**src/rtl/rfm_cmd_gen_pkg.sv**
```systemverilog
// Shared definitions for the RFM command generator: FSM state encoding,
// default parameter values and the saturating helper used by the RAA counter.
package rfm_cmd_gen_pkg;

    localparam int DEF_RFM_TH      = 20;
    localparam int DEF_RAA_MAX     = 60;
    localparam int DEF_RAA_BITS    = 8;
    localparam int DEF_ADDR_SIZE   = 18;
    localparam int DEF_ACT_GAP     = 5;
    localparam int DEF_NRR_TIMEOUT = 16;

    typedef enum logic [1:0] {
        ST_IDLE      = 2'd0,
        ST_ACT_WAIT  = 2'd1,
        ST_RFM_WAIT  = 2'd2,
        ST_RFM_DRAIN = 2'd3
    } state_t;

    // Saturate a signed sum into the range 0 .. max_value.
    function automatic int clamp_raa(input int value, input int max_value);
        if (value < 0) begin
            return 0;
        end
        if (value > max_value) begin
            return max_value;
        end
        return value;
    endfunction

endpackage

```
**src/rtl/rfm_raa_counter.sv**
```systemverilog
// Rolling accumulated activation counter: one +1 event (ACT) and two
// -RFM_TH events (REF, completed RFM). Events of the same cycle are summed
// before the result is saturated to the counter range.
module rfm_raa_counter
    import rfm_cmd_gen_pkg::*;
#(
    parameter int RFM_TH   = DEF_RFM_TH,
    parameter int RAA_BITS = DEF_RAA_BITS
) (
    input  logic                clk,
    input  logic                rstn,
    input  logic                inc,
    input  logic                dec_a,
    input  logic                dec_b,
    output logic [RAA_BITS-1:0] raa
);

    localparam int RAA_TOP = (1 << RAA_BITS) - 1;

    int                  sum;
    logic [RAA_BITS-1:0] raa_next;

    // Sum all events of this cycle, then clamp into 0 .. 2^RAA_BITS-1
    always_comb begin
        sum      = int'(raa) + int'(inc) - RFM_TH * (int'(dec_a) + int'(dec_b));
        raa_next = RAA_BITS'(clamp_raa(sum, RAA_TOP));
    end

    // Counter register, cleared by the asynchronous reset
    always_ff @(posedge clk or negedge rstn) begin
        if (!rstn) begin
            raa <= '0;
        end else begin
            raa <= raa_next;
        end
    end

endmodule

```
**src/rtl/rfm_cmd_gen.sv**
```systemverilog
// Per-bank RFM initiator: forwards scheduler ACTs to the bank RFM unit,
// tracks RAA, issues RFM at threshold (forced at RAA_MAX) and turns the
// unit's NRR response into a completion or timeout report.
module rfm_cmd_gen
    import rfm_cmd_gen_pkg::*;
#(
    parameter int RFM_TH      = DEF_RFM_TH,
    parameter int RAA_MAX     = DEF_RAA_MAX,
    parameter int RAA_BITS    = DEF_RAA_BITS,
    parameter int ADDR_SIZE   = DEF_ADDR_SIZE,
    parameter int ACT_GAP     = DEF_ACT_GAP,
    parameter int NRR_TIMEOUT = DEF_NRR_TIMEOUT
) (
    input  logic                 clk,
    input  logic                 rstn,
    input  logic                 req_valid,
    input  logic [ADDR_SIZE-1:0] req_addr,
    output logic                 req_ready,
    input  logic                 ref_cmd,
    output logic                 act_cmd,
    output logic [ADDR_SIZE-1:0] act_addr,
    output logic                 rfm_cmd,
    input  logic                 nrr_cmd,
    input  logic [ADDR_SIZE-1:0] nrr_addr,
    output logic                 nrr_done,
    output logic [ADDR_SIZE-1:0] nrr_done_addr,
    output logic                 rfm_timeout,
    output logic [RAA_BITS-1:0]  raa_cnt
);

    localparam int CNT_BITS = $clog2(ACT_GAP + NRR_TIMEOUT + 2);

    state_t              state;
    state_t              state_next;
    logic [CNT_BITS-1:0] cnt;
    logic [CNT_BITS-1:0] cnt_next;
    logic                nrr_q;
    logic                nrr_rise;
    logic [RAA_BITS-1:0] raa;
    logic                raa_full;
    logic                raa_th;
    logic                do_act;
    logic                do_rfm;
    logic                do_done;
    logic                do_timeout;

    assign nrr_rise  = nrr_cmd && !nrr_q;
    assign raa_full  = raa >= RAA_BITS'(RAA_MAX);
    assign raa_th    = raa >= RAA_BITS'(RFM_TH);
    assign req_ready = (state == ST_IDLE) && !raa_full;
    assign raa_cnt   = raa;

    rfm_raa_counter #(
        .RFM_TH   (RFM_TH),
        .RAA_BITS (RAA_BITS)
    ) u_raa (
        .clk   (clk),
        .rstn  (rstn),
        .inc   (do_act),
        .dec_a (ref_cmd),
        .dec_b (do_done),
        .raa   (raa)
    );

    // State and shared gap/timeout/drain counter registers
    always_ff @(posedge clk or negedge rstn) begin
        if (!rstn) begin
            state <= ST_IDLE;
            cnt   <= '0;
        end else begin
            state <= state_next;
            cnt   <= cnt_next;
        end
    end

    // Next state; the counter restarts at 0 on every state change
    always_comb begin
        state_next = state;
        cnt_next   = cnt + 1'b1;
        case (state)
            ST_IDLE: begin
                cnt_next = '0;
                if (raa_full) begin
                    state_next = ST_RFM_WAIT;
                end else if (req_valid) begin
                    state_next = ST_ACT_WAIT;
                end else if (raa_th) begin
                    state_next = ST_RFM_WAIT;
                end
            end
            ST_ACT_WAIT: begin
                if (cnt == CNT_BITS'(ACT_GAP - 1)) begin
                    state_next = ST_IDLE;
                    cnt_next   = '0;
                end
            end
            ST_RFM_WAIT: begin
                if (nrr_rise || (cnt == CNT_BITS'(NRR_TIMEOUT - 1))) begin
                    state_next = ST_RFM_DRAIN;
                    cnt_next   = '0;
                end
            end
            ST_RFM_DRAIN: begin
                if (nrr_cmd) begin
                    cnt_next = '0;
                end else if (cnt == CNT_BITS'(1)) begin
                    state_next = ST_IDLE;
                    cnt_next   = '0;
                end
            end
            default: begin
                state_next = ST_IDLE;
                cnt_next   = '0;
            end
        endcase
    end

    // Per-cycle events; forced RFM beats ACT, ACT beats threshold RFM
    always_comb begin
        do_act     = 1'b0;
        do_rfm     = 1'b0;
        do_done    = 1'b0;
        do_timeout = 1'b0;
        case (state)
            ST_IDLE: begin
                do_act = !raa_full && req_valid;
                do_rfm = raa_full || (!req_valid && raa_th);
            end
            ST_RFM_WAIT: begin
                do_done    = nrr_rise;
                do_timeout = !nrr_rise && (cnt == CNT_BITS'(NRR_TIMEOUT - 1));
            end
            default: begin
                do_act = 1'b0;
            end
        endcase
    end

    // Registered pulses, held addresses and the NRR edge-detect flop
    always_ff @(posedge clk or negedge rstn) begin
        if (!rstn) begin
            act_cmd       <= 1'b0;
            act_addr      <= '0;
            rfm_cmd       <= 1'b0;
            nrr_done      <= 1'b0;
            nrr_done_addr <= '0;
            rfm_timeout   <= 1'b0;
            nrr_q         <= 1'b0;
        end else begin
            act_cmd     <= do_act;
            rfm_cmd     <= do_rfm;
            nrr_done    <= do_done;
            rfm_timeout <= do_timeout;
            nrr_q       <= nrr_cmd;
            if (do_act) begin
                act_addr <= req_addr;
            end
            if (do_done) begin
                nrr_done_addr <= nrr_addr;
            end
        end
    end

endmodule

```
**config.mk**
```make
export PLATFORM = ihp-sg13g2
export DESIGN_NAME = rfm_cmd_gen
export DESIGN_NICKNAME = d
export VERILOG_FILES = /design/src/rtl/rfm_cmd_gen_pkg.sv /design/src/rtl/rfm_raa_counter.sv /design/src/rtl/rfm_cmd_gen.sv
export SDC_FILE = /design/constraint.sdc
export NUM_CORES = 1
export LEC_CHECK = 0
export BUFFER_PORTS_ARGS = -buffer_cell sg13g2_buf_2
export CAP_MARGIN = 40
export CELL_PAD_IN_SITES_DETAIL_PLACEMENT = 1
export CELL_PAD_IN_SITES_GLOBAL_PLACEMENT = 1
export CORE_ASPECT_RATIO = 1.25
export CORE_MARGIN = 22
export CORE_UTILIZATION = 40
export DETAILED_ROUTE_END_ITERATION = 7
export HOLD_SLACK_MARGIN = 0.06
export MAX_ROUTING_LAYER = Metal4
export PLACE_DENSITY = 0.82
export SLEW_MARGIN = 5
export SYNTH_ARGS = -nofsm -noshare
export SYNTH_HDL_FRONTEND = slang
export SYNTH_HIERARCHICAL = 1
export SYNTH_SLANG_ARGS = --single-unit
```
**constraint.sdc**
```tcl
create_clock -name clk -period 3.85 [get_ports clk]
set_input_delay 0.77 -clock clk [delete_from_list [all_inputs] [get_ports clk]]
set_output_delay 0.77 -clock clk [all_outputs]
set_load 0.02 [all_outputs]
```
# Word level (Yosys, flattened, before mapping)
# Index checks and enable logic that the tools add are counted.
# totals
regBits	56
input_bits	41
out_inout_bits	49
# op_classes
addsub	4
multipliers	1
n_lt_le_gt_ge	4
n_eq_ne	11
n_mux	23
reduce_logical	13
# op_table
cell	count
$gt A32 B9 Y1 const B	1
$lt A32 B1 Y1 const B	1
$mul A4 B32 Y30 const A	1
$sub A10 B32 Y32	1
$mux W8	3
$mux W5	4
$pmux W5 S4	1
$mux W2	7
$add A8 B1 Y9	1
$ge A8 B5 Y1 const B	1
$ge A8 B6 Y1 const B	1
$ne A2 B2 Y1 const B	4
$pmux W2 S4	1
$mux W1	7
$add A5 B1 Y5 const B	1
$eq A5 B1 Y1 const B	1
$eq A5 B3 Y1 const B	1
$eq A5 B4 Y1 const B	1
$logic_and A1 B1 Y1	5
$reduce_and A5 Y1	1
$eq A2 B2 Y1 const B	2
$logic_not A1 Y1	4
$ne A4 B4 Y1 const B	1
$add A1 B1 Y2	1
3 further kinds	4

# Logic depth before layout (Yosys ltp)
# Gate-level depths: netlist (run 1).
# depth
word_depth	11
ltp_mapped	14

# By module
# Netlist (run 1), hierarchy kept.
# by_module_without_submodules
module	n_inst	cells_per_inst	area_each_um2	seq_area_each_um2
rfm_cmd_gen	1	149	3719.4	2351.5
rfm_raa_counter	1	88	1266.4	391.9

# Worst setup path after synthesis (run 1)
# No wires, ideal clock.
# synth_path
path_kind	input port to flip-flop
startpoint	input port req_valid
endpoint	register u_raa.raa[0]
setup_ns	0.126
arrival_time_ns	1.978
required_ns	3.724
slack_ns	1.746
stages	11
path_cell_list	nand2_2 > buf_8 > buf_16 > inv_1 > and4_1 > buf_8 > and3_1 > buf_8 > and2_2 > nand4_1 > a21oi_1
# synth_via
elab_chain_cells	9
word_cells_on_any_way	12
classes_between	add/sub: 2; order compare: 2; mux: 7; reduce/logical: 1
# synth_rtl
element	line_no	source
start: declaration	rfm_cmd_gen.sv:16	input logic req_valid,
$logic_and A1 B1 Y1 (*)	rfm_cmd_gen.sv:126	do_act = !raa_full && req_valid;
$mux W1 (*)	rfm_cmd_gen.sv:124	case (state)
via do_act	rfm_cmd_gen.sv:42	logic do_act;
$add A8 B1 Y9 (*)	rfm_raa_counter.sv:25	sum = int'(raa) + int'(inc) - RFM_TH * (int'(dec_a) + int'(dec_b));
$sub A10 B32 Y32 (*)	rfm_raa_counter.sv:25	
$gt A32 B9 Y1	rfm_cmd_gen_pkg.sv:24	if (value > max_value) begin
$mux W1 (2 in a row)	rfm_cmd_gen_pkg.sv:24	
$mux W8	rfm_cmd_gen_pkg.sv:27	return value;
$mux W8 (*)	rfm_cmd_gen_pkg.sv:24	
via u_raa.raa_next[0]	rfm_raa_counter.sv:21	logic [RAA_BITS-1:0] raa_next;
end signal: assignment	rfm_raa_counter.sv:34	raa <= raa_next;
end: declaration	rfm_raa_counter.sv:15	output logic [RAA_BITS-1:0] raa
# Mark *: on every way through the listed nets, which the timed path passes. The rest lies on a longest branch. The select of a mux whose other input is x is not followed.
# A chain may end at the register's enable or synchronous reset.

# Worst setup path in the final report (run 1)
# layout_path
startpoint	register u_raa.raa[2]
endpoint	register u_raa.raa[0]
# layout_via
elab_chain_cells	11
word_cells_on_any_way	14
classes_between	add/sub: 2; order compare: 3; mux: 7; reduce/logical: 2
# layout_rtl
element	line_no	source
$ge A8 B6 Y1 (*)	rfm_cmd_gen.sv:48	assign raa_full = raa >= RAA_BITS'(RAA_MAX);
$logic_not A1 Y1 (*)	rfm_cmd_gen.sv:126	
$logic_and A1 B1 Y1 (*)	rfm_cmd_gen.sv:126	
$mux W1 (*)	rfm_cmd_gen.sv:124	
via do_act	rfm_cmd_gen.sv:42	
$add A8 B1 Y9 (*)	rfm_raa_counter.sv:25	
$sub A10 B32 Y32 (*)	rfm_raa_counter.sv:25	
$gt A32 B9 Y1	rfm_cmd_gen_pkg.sv:24	
$mux W1 (2 in a row)	rfm_cmd_gen_pkg.sv:24	
$mux W8	rfm_cmd_gen_pkg.sv:27	
$mux W8 (*)	rfm_cmd_gen_pkg.sv:24	
via u_raa.raa_next[0]	rfm_raa_counter.sv:21	
# Marked as above.

==> flow_summary.json, run 1 <==
{
  "status": "completed",
  "cts_max_path_buffers": 2,
  "synth-seq-cells": 56,
  "yosysUniqueCellTypes": 33,
  "via_per_inst": 6.15,
  "timing.final.crit_period_ns": 2.10,
  "wl_metal3_um": 4350,
  "die_h_um": 169,
  "cts_root_buffer": "buf_4",
  "dp_hpwl_um": 8870,
  "power_leakage_nw": 388,
  "multi_input_area_um2": 1960,
  "portBuffers": 89,
  "synth_nets": 278,
  "final_max_slew_viol_count": 0,
  "ys_seq_area_frac": 0.550,
  "vias": 2114,
  "grt_pass1_vias": 2286,
  "cts.clk_slew.worst_paths_ns": 0.05,
  "fmax_ghz": 0.476,
  "ant_nets": 0,
  "cts_setup_buffers": 0,
  "io-pin-count": 90,
  "synth_top_cell_area_share": 0.550,
  "crit_type": "register to register",
  "grt_max_degree": 9,
  "synth_top_cell_by_area": "dfrbpq_1",
  "ys_warn_count": 4,
  "initial_core_util": 0.415,
  "netlist_instances": 237,
  "worst_hold_startpoint": "act_addr[9]$_DFFE_PN0P_",
  "tightest_slew_ns": 0.331,
  "rows": 32,
  "rsz0062_at_grt": "false",
  "cellPowerDensity_nw_per_um2": 354,
  "clk_latency_ns": 0.23,
  "drive_gt1_frac": 0.323,
  "whs_path_depth": 1,
  "arrival_ns": 2.21,
  "whs_endpoint": "act_addr[9]$_DFFE_PN0P_",
  "dr.pass1.iters": 4,
  "rr_worst_depth": 9,
  "finalCritPeriodShare": 0.546,
  "routed-wl-metal4_um": 62,
  "coreArea_um2": 12000,
  "htree_levels": 3,
  "syn_area_per_cell_um2": 21.0,
  "drv_fanout": 0,
  "fillCellCount": 801,
  "synth_area_leaders": "dfrbpq_1, mux2_1, a21oi_1",
  "dp_slack_ns": 1.58,
  "wl_per_cell_um": 31.3,
  "gp_congestion": 0.602,
  "syn_area_um2": 4990,
  "cts_tree": "built",
  "drt_iter0_markers": 62,
  "crit_required_ns": 3.95,
  "cts-resized-gates": 0,
  "die_width_um": 144,
  "min_path_type": "register to register",
  "grt_overflow": 0,
  "vdd_drop_max_v": 0.00368,
  "cap_violations": 0,
  "register_area_um2": 2740,
  "wl_um": 10800,
  "antenna_cells": 0,
  "cts-buffers-inserted": 9,
  "antenna_found_initial": 0,
  "hold_slack_ns": 0.323,
  "wl_metal2_um": 6370,
  "startpoint_type": "register",
  "taps": 0,
  "fin_ws_ns": 1.75,
  "setup_viol": 0,
  "finClkSkew_ns": 0.00691,
  "reg2reg_to": "u_raa/raa[0]$_DFF_PN0_",
  "dieArea_um2": 24300,
  "syn_to_final_growth_pct": 16.9,
  "hold_viol_final": 0,
  "rrSetupSlack_ns": 1.75,
  "grt_pass1_wl_um": 16100,
  "endpoint_kind": "register",
  "power_w": 0.00206,
  "slew_headroom": 0.868,
  "route.detailed.drc": 0,
  "track_usage": 0.0833,
  "ctsHoldBuffers": 0,
  "r2r_start": "u_raa/raa[2]$_DFF_PN0_",
  "critPathMaxFanout": 8,
  "setup_tns_ns": 0,
  "nets": 387,
  "cts_sinks": 56
}
==> stage by stage <==
stage / cells / util / cell area [um^2]
after detailed placement: 335 / 0.474 / 5700
after CTS: 344 / 0.485 / 5830
after global routing: 344 / 0.485 / 5830
after floorplan: 237 / - / 4990
final: 344 / 0.485 / 5830
after global placement: 335 / 0.474 / 5700
==> per-layer routing <==
metal   share of wire  GRT usage
Metal3           0.40     0.0827
Metal4         0.0058          0
Metal2           0.59      0.167
Metal5              0          -
==> where the power goes <==
| group | internal (W) | total, W | switching (W) |
|---|---|---|---|
| Sequential | 0.00111 | 0.00121 | 0.000104 |
| Combinational | 0.000308 | 0.000651 | 0.000343 |
| Clock | 0.0000863 | 0.000201 | 0.000114 |
==> cell families after synthesis <==
kind of cell              share of synthesized area
xor gates and xnor gates                     0.0291
muxes                                         0.142
and+or+nand+nor                               0.123
buffers and inverters                        0.0560
AOI/OAI and AO/OA                             0.100
DFF                                           0.550
==> worst max path at each step <==
stage                                   to              startpoint  slack (ns)  cells after the start
floorplan           u_raa/raa[0]$_DFF_PN0_               req_valid        1.75                     11
global placement    u_raa/raa[2]$_DFF_PN0_               req_valid        1.66                      8
detailed placement  u_raa/raa[3]$_DFF_PN0_               req_valid        1.58                      8
CTS                 u_raa/raa[0]$_DFF_PN0_  u_raa/raa[2]$_DFF_PN0_        1.76                      9
global route        u_raa/raa[0]$_DFF_PN0_  u_raa/raa[2]$_DFF_PN0_        1.59                      9
finish              u_raa/raa[0]$_DFF_PN0_  u_raa/raa[2]$_DFF_PN0_        1.75                      9
==> synthesized netlist by cell type <==
cell / count
a21oi_1: 24
nand2_1: 11
xor2_1: 3
and2_2: 1
and3_1: 2
inv_1: 7
and2_1: 3
nand3b_1: 1
nor3_1: 4
nor2_1: 12
buf_2: 1
nand2_2: 1
mux2_1: 29
nand3_1: 3
mux2_2: 9
nor2b_1: 6
nand4_1: 6
a221oi_1: 5
buf_16: 1
nand2b_1: 4
buf_8: 7
nor4_1: 3
xnor2_1: 7
dfrbpq_1: 56
buf_4: 1
o21ai_1: 14
or3_2: 1
or2_1: 3
buf_1: 1
a21o_1: 3
nor4_2: 1
a22oi_1: 4
and4_1: 3
==> final cells by class <==
class,instances,area share
flip-flops and latches,56,0.471
clock buffers,9,0.0224
multi-input cells,163,0.337
inverters,7,0.00654
repair buffers,109,0.163
==> critical path, stage by stage, from the launching register on <==
cell	delay, ns
dfrbpq_1	0.27
and4_1	0.13
nor4_2	0.22
nand2_2	0.18
inv_1	0.17
and4_1	0.27
and3_1	0.23
and2_2	0.16
nand4_1	0.24
a21oi_1	0.11
==> cells in the final DEF, fill, tap and decap left out, drive strengths merged <==
| cell | Yosys | final |
|---|---|---|
| nor4 | 4 | 4 |
| buf | 11 | 118 |
| or2 | 3 | 3 |
| or3 | 1 | 1 |
| dfrbpq | 56 | 56 |
| xor2 | 3 | 3 |
| a21o | 3 | 3 |
| and2 | 4 | 4 |
| xnor2 | 7 | 7 |
| o21ai | 14 | 14 |
| nand2b | 4 | 4 |
| and3 | 2 | 2 |
| a221oi | 5 | 5 |
| nand2 | 12 | 12 |
| nor2 | 12 | 12 |
| nor3 | 4 | 4 |
| and4 | 3 | 3 |
| nor2b | 6 | 6 |
| inv | 7 | 7 |
| a22oi | 4 | 4 |
| mux2 | 38 | 38 |
| nand4 | 6 | 6 |
| nand3b | 1 | 1 |
| nand3 | 3 | 3 |
| a21oi | 24 | 24 |
==> state kept, by name, summed over array words and instances, names as in the netlist <==
name and cells:
act_addr 18, nrr_done_addr 18, u_raa/raa 8, cnt 5
state 2, act_cmd 1, nrr_done 1, nrr_q 1
rfm_cmd 1, rfm_timeout 1
Note: power is estimated with default switching activity, not from simulation.
==> run 2, diff against run 1 <==
clock period = 2.1 ns   (was 3.85 ns; I/O delays follow)
==> run 2 against run 1 <==
Compared with the run above:
- routed wire length decreased by 0.63%
- cell count grew 1.2%
- global-route usage barely moved
- clock-buffer cell count did not move
- utilization increased by 0.24 points
- clock power grew 82%
- worst setup slack got worse by 1.5 ns
- clock skew shrank 0.0011 ns
- sequential share of layout area down 0.23 points
- fmax grew 13%
- design area grew 0.50%
==> flow_summary.json, run 2 (synthesis gave the netlist of run 1 again) <==
{
  "crit_type": "register to register",
  "grt_max_degree": 9,
  "stdcell_area_um2": 5860,
  "final_cells": 348,
  "cpMostUsedCell": "and4_1",
  "cap_violations": 0,
  "drive_gt1_frac": 0.319,
  "endpoint_kind": "register",
  "wl_um": 10700,
  "ctsHoldBuffers": 0,
  "cellPowerDensity_nw_per_um2": 645,
  "cts.clk_slew.worst_paths_ns": 0.05,
  "gp_congestion": 0.605,
  "dieArea_um2": 24300,
  "power_leakage_nw": 383,
  "dr.pass1.iters": 4,
  "pwr-share-seq": 0.578,
  "critPathMaxFanout": 8,
  "hold_slack_ns": 0.307,
  "grt_pass1_vias": 2249,
  "coreArea_um2": 12000,
  "drv_fanout": 0,
  "dpl_cell_area_um2": 5730,
  "max_stage_delay_ns": 0.26,
  "path_cells": "and4_1 > nor4_2 > nand2_2 > inv_1 > and4_1 > and3_1 > and2_2 > nand4_1 > a21oi_1",
  "die_width_um": 144,
  "cts_sinks": 56,
  "route.detailed.drc": 0,
  "slew_headroom": 0.873,
  "nets": 391,
  "syn_to_final_growth_pct": 17.5,
  "p_sw_frac": 0.270,
  "final_cell_mix": "buf_2, dfrbpq_1, mux2_1, a21oi_1, buf_1",
  "wl_per_cell_um": 30.8,
  "rr_worst_depth": 9,
  "intPower_w": 0.00276,
  "timing.final.crit_period_ns": 1.86,
  "vias": 2109,
  "io-pin-count": 90,
  "cts_setup_buffers": 0,
  "cts-resized-gates": 0,
  "final_max_slew_viol_count": 0,
  "vdd_drop_max_v": 0.00383,
  "cts_max_path_buffers": 2,
  "dp_cells": 339,
  "crit_required_ns": 2.20,
  "fin_ws_ns": 0.239,
  "rows": 32,
  "drt_iter0_markers": 75,
  "finalCritPeriodShare": 0.886,
  "hold_viol_final": 0,
  "cts-buffers-inserted": 9,
  "initial_core_util": 0.415,
  "track_usage": 0.0838,
  "startpoint_type": "register",
  "via_per_inst": 6.06,
  "grt_pass1_wl_um": 16200,
  "rsz0062_at_grt": "false",
  "final_common_cell": "buf_2",
  "antenna_cells": 0,
  "power_frac_comb": 0.325,
  "tightest_slew_ns": 0.319,
  "ant_nets": 0,
  "whs_path_depth": 1,
  "htree_levels": 3,
  "top_regs": "act_addr x18, nrr_done_addr x18, u_raa/raa x8",
  "arrival_ns": 1.96,
  "min_path_type": "input pin to register",
  "dp_hpwl_um": 8910,
  "portBuffers": 89,
  "grt_overflow": 0,
  "dp_slack_ns": 0.272,
  "status": "completed",
  "taps": 0,
  "cts_tree": "built",
  "p_clk_frac": 0.097,
  "switching_power_w": 0.00102,
  "slowest_stage": "nand4_1",
  "fmax_ghz": 0.537,
  "clk_latency_ns": 0.23,
  "cts_root_buffer": "buf_4",
  "finClkSkew_ns": 0.00584,
  "setup_tns_ns": 0,
  "antenna_found_initial": 0,
  "fillCellCount": 812,
  "setup_viol": 0,
  "die_h_um": 169
}
==> run 2: cell count changes in the layout (fill, tap and decap cells not counted), sizes merged <==
| cell | change |
|---|---|
| buf | +4 |
==> run 2: layout make-up <==
| class | count | area, um^2 | area share |
|---|---|---|---|
| sequential | 56 | 2740 | 0.468 |
| multi-input combinational | 163 | 1960 | 0.335 |
| timing repair buffer | 113 | 982 | 0.168 |
| clock buffer | 9 | 131 | 0.0223 |
| inverter | 7 | 38.1 | 0.00651 |
==> run 2: worst paths after layout <==
kind / start / slack (ns) / end
max in group asynchronous: rstn / 1.21 / nrr_done_addr[14]$_DFFE_PN0P_
min reg2reg: nrr_done_addr[7]$_DFFE_PN0P_ / 0.32 / nrr_done_addr[7]$_DFFE_PN0P_
min in group asynchronous: rstn / 0.42 / nrr_done_addr[2]$_DFFE_PN0P_
max reg2reg: u_raa/raa[5]$_DFF_PN0_ / 0.24 / u_raa/raa[1]$_DFF_PN0_
max: u_raa/raa[5]$_DFF_PN0_ / 0.24 / u_raa/raa[1]$_DFF_PN0_
min: nrr_cmd / 0.31 / nrr_q$_DFF_PN0_
==> run 2: per-stage QoR <==
stage | utilization | total power [W]
5_1_grt | 0.487 | 0.00397
6_report | 0.487 | 0.00378
4_1_cts | 0.487 | 0.00382
2_1_floorplan | - | 0.00299
3_3_place_gp | 0.476 | 0.00341
3_5_place_dp | 0.476 | 0.00345
==> run 2: metal layers <==
metal | vias up | track usage | wire [um]
Metal3 | 28 | 0.0814 | 4260
Metal4 | 0 | 0 | 166
Metal2 | 960 | 0.171 | 6280
Metal5 | - | - | 0
Metal1 | 1121 | - | -
==> run 2: power by group through the flow <==
stage          logic (W)  registers, W  clock network, W
6_report         0.00123       0.00219          0.000366
3_5_place_dp     0.00124       0.00221                 0
2_1_floorplan   0.000571       0.00241                 0
3_3_place_gp     0.00122       0.00220                 0
4_1_cts          0.00125       0.00219          0.000378
5_1_grt          0.00133       0.00223          0.000412
==> run 2: worst max-delay path, delay by kind of cell, from the launching register on <==
kind / cells / cell delay, ns
compound gates: 1 / 0.12
buf+inv: 1 / 0.07
simple gates: 7 / 1.28
flops: 1 / 0.24
==> run 3, diff against run 2 <==
ABC_AREA = 1   (was not set)
PLACE_DENSITY = 0.83   (was 0.82)
clock period = 1.8 ns   (was 2.1 ns; I/O delays follow)
==> run 3 against run 2 <==
Compared with the run above:
- via count is 0.38% lower
- non-clock buffer count is 26 higher
- synthesized cell count increased by 1.3%
- hold slack got worse by 0.082 ns
- utilization up 2.8 points
- critical path type unchanged
- fmax rose by 6.6%
- clock power grew 16%
- die area shrank 3.5%
- clock skew is 0.0018 ns lower
==> flow_summary.json, run 3 <==
{
  "synth-seq-cells": 56,
  "syn_area_um2": 4740,
  "antenna_cells": 0,
  "synth_area_leaders": "dfrbpq_1, mux2_1, nand2_1",
  "netlist_instances": 240,
  "synth_common_cells": "dfrbpq_1, mux2_1, nand2_1, nor2_1, inv_1",
  "crit_end": "u_raa/raa[6]$_DFF_PN0_",
  "cellPowerDensity_nw_per_um2": 788,
  "cts_root_buffer": "buf_4",
  "synth_flop_cell": "dfrbpq_1",
  "startpoint_type": "register",
  "ctsHoldBuffers": 0,
  "dp_hpwl_um": 8690,
  "max_stage_delay_ns": 0.20,
  "dpl_cell_area_um2": 5790,
  "die_width_um": 141,
  "reg2reg_to": "u_raa/raa[6]$_DFF_PN0_",
  "vdd_drop_max_v": 0.0113,
  "cts_max_path_buffers": 2,
  "io-pin-count": 90,
  "fmax_ghz": 0.573,
  "vias": 2101,
  "crit_required_ns": 1.92,
  "cap_violations": 0,
  "crit_type": "register to register",
  "gp_congestion": 0.675,
  "setup_viol": 0,
  "dieArea_um2": 23400,
  "rrSetupSlack_ns": 0.05,
  "clk_latency_ns": 0.23,
  "whs_path_depth": 1,
  "synth.most_common_cell": "dfrbpq_1",
  "taps": 0,
  "cts_tree": "built",
  "via_per_inst": 5.47,
  "syn_area_per_cell_um2": 19.8,
  "arrival_ns": 1.86,
  "slowest_stage": "dfrbpq_2",
  "drv_fanout": 0,
  "hold_viol_final": 0,
  "tightest_slew_ns": 0.241,
  "fillCellCount": 782,
  "nets": 427,
  "ys_seq_area_frac": 0.578,
  "final_common_cell": "buf_2",
  "min_path_type": "input pin to register",
  "slew_headroom": 0.904,
  "grt_pass1_wl_um": 15400,
  "cts.clk_slew.worst_paths_ns": 0.05,
  "die_h_um": 166,
  "rsz0062_at_grt": "true",
  "wl_per_cell_um": 27.3,
  "finClkSkew_ns": 0.00400,
  "htree_levels": 3,
  "grt_pass1_vias": 2169,
  "yosysUniqueCellTypes": 24,
  "track_usage": 0.0823,
  "power_leakage_nw": 356,
  "wl_um": 10500,
  "endpoint_kind": "register",
  "coreArea_um2": 11700,
  "grt_overflow": 0,
  "portBuffers": 89,
  "drt_iter0_markers": 46,
  "critPathMaxFanout": 4,
  "dp_slack_ns": -0.120,
  "dr.pass1.iters": 4,
  "synth_top_cell_area_share": 0.578,
  "path_cells": "nor2_2 > inv_2 > nor3_2 > nand2_2 > inv_4 > nand2_2 > nor2b_2 > buf_2 > nand3_1 > buf_1 > nand2_2 > nand2_2 > a21oi_2 > nor2_2 > nor2b_2 > nor2b_2 > nor2b_2 > buf_1 > nand3b_1 > nand2_1",
  "worst-path-stages": 20,
  "syn_to_final_growth_pct": 27.3,
  "fin_ws_ns": 0.0539,
  "timing.final.crit_period_ns": 1.75,
  "top_regs": "act_addr x18, nrr_done_addr x18, u_raa/raa x8",
  "cts_sinks": 56,
  "synth_nets": 281,
  "rows": 32,
  "worstSetupStartpoint": "u_raa/raa[7]$_DFF_PN0_",
  "synth_top_cell_by_area": "dfrbpq_1",
  "antenna_found_initial": 0,
  "final_max_slew_viol_count": 0,
  "r2r_start": "u_raa/raa[7]$_DFF_PN0_",
  "drive_gt1_frac": 0.362,
  "critical-path-top-delay-family": "simple AND/OR/NAND/NOR gates",
  "rr_worst_depth": 20,
  "ant_nets": 0,
  "power_w": 0.00476,
  "hold_slack_ns": 0.225,
  "critPathBufInv": 5,
  "stdcell_area_um2": 6040,
  "final_cell_mix": "buf_2, dfrbpq_1, buf_1, mux2_1, nand2_1",
  "ys_warn_count": 4,
  "status": "completed",
  "route.detailed.drc": 0,
  "finalCritPeriodShare": 0.970,
  "grt_max_degree": 9,
  "cts-buffers-inserted": 9,
  "initial_core_util": 0.404
}
## run 3: changes by cell type after synthesis, moves of 6 or more
cell | previous run | this run
nor2_2 | 0 | 6
buf_8 | 7 | 1
nand2_2 | 1 | 8
mux2_1 | 29 | 36
nor2b_2 | 0 | 6
mux2_2 | 9 | 0
o21ai_1 | 14 | 2
nor2_1 | 12 | 21
inv_1 | 7 | 20
nand2_1 | 11 | 29
a21oi_1 | 24 | 9
## run 3: how the worst min path moves through the flow
stage / to / slack [ns] / start
after floorplan: cnt[4]$_DFF_PN0_ / 0.29 / cnt[4]$_DFF_PN0_
after global routing: nrr_q$_DFF_PN0_ / 0.20 / nrr_cmd
final: nrr_q$_DFF_PN0_ / 0.22 / nrr_cmd
after detailed placement: nrr_done_addr[9]$_DFFE_PN0P_ / 0.31 / nrr_done_addr[9]$_DFFE_PN0P_
after CTS: nrr_q$_DFF_PN0_ / 0.21 / nrr_cmd
after global placement: cnt[4]$_DFF_PN0_ / 0.30 / cnt[4]$_DFF_PN0_
## run 3: cell families after synthesis
group | count (synthesis) | share of synthesized area
muxes | 36 | 0.138
buffers and inverters | 26 | 0.0409
xor gates and xnor gates | 11 | 0.0337
AOI/OAI and AO/OA | 11 | 0.0210
and+or+nand+nor | 100 | 0.188
DFF | 56 | 0.578
## run 3: worst reg2reg max path, stage by stage, from the launching register on
cell,delay (ns)
dfrbpq_2,0.20
nor2_2,0.07
inv_2,0.04
nor3_2,0.11
nand2_2,0.10
inv_4,0.04
nand2_2,0.05
nor2b_2,0.06
buf_2,0.10
nand3_1,0.10
buf_1,0.11
nand2_2,0.06
nand2_2,0.06
a21oi_2,0.08
nor2_2,0.05
nor2b_2,0.06
nor2b_2,0.05
nor2b_2,0.09
buf_1,0.09
nand3b_1,0.08
nand2_1,0.04
## run 3: what timing repair did
item,4_1_cts,5_1_grt
endpoints found under the setup margin,1,8
pin swaps,0,7
setup buffers,1,10
resized for setup,1,11
## run 3: per-stage QoR
step	std cells	util	setup TNS, ns
final	384	0.515	0
after global routing	384	0.515	-0.540
after CTS	374	0.506	0
after detailed placement	364	0.494	-0.776
after global placement	364	0.494	0
after floorplan	240	-	0
## run 3: report_power, final
part           total (W)  switching, W  internal (W)
sequential       0.00257      0.000184       0.00238
combinational    0.00176      0.000937      0.000828
clock           0.000426      0.000241      0.000184
## run 3: metal layers
layer / GRT usage / wire length [um] / vias to the layer above
Metal1: - / - / 1120
Metal3: 0.0777 / 3880 / 30
Metal5: - / 0 / -
Metal4: 0.00136 / 193 / 0
Metal2: 0.169 / 6390 / 951
## run 3: layout make-up
| class | instances | area, um^2 | share of cell area |
|---|---|---|---|
| clock buffer | 9 | 131 | 0.0216 |
| inverter | 22 | 140 | 0.0231 |
| multi-input combinational | 158 | 1840 | 0.305 |
| sequential | 56 | 2750 | 0.455 |
| timing repair buffer | 139 | 1180 | 0.196 |
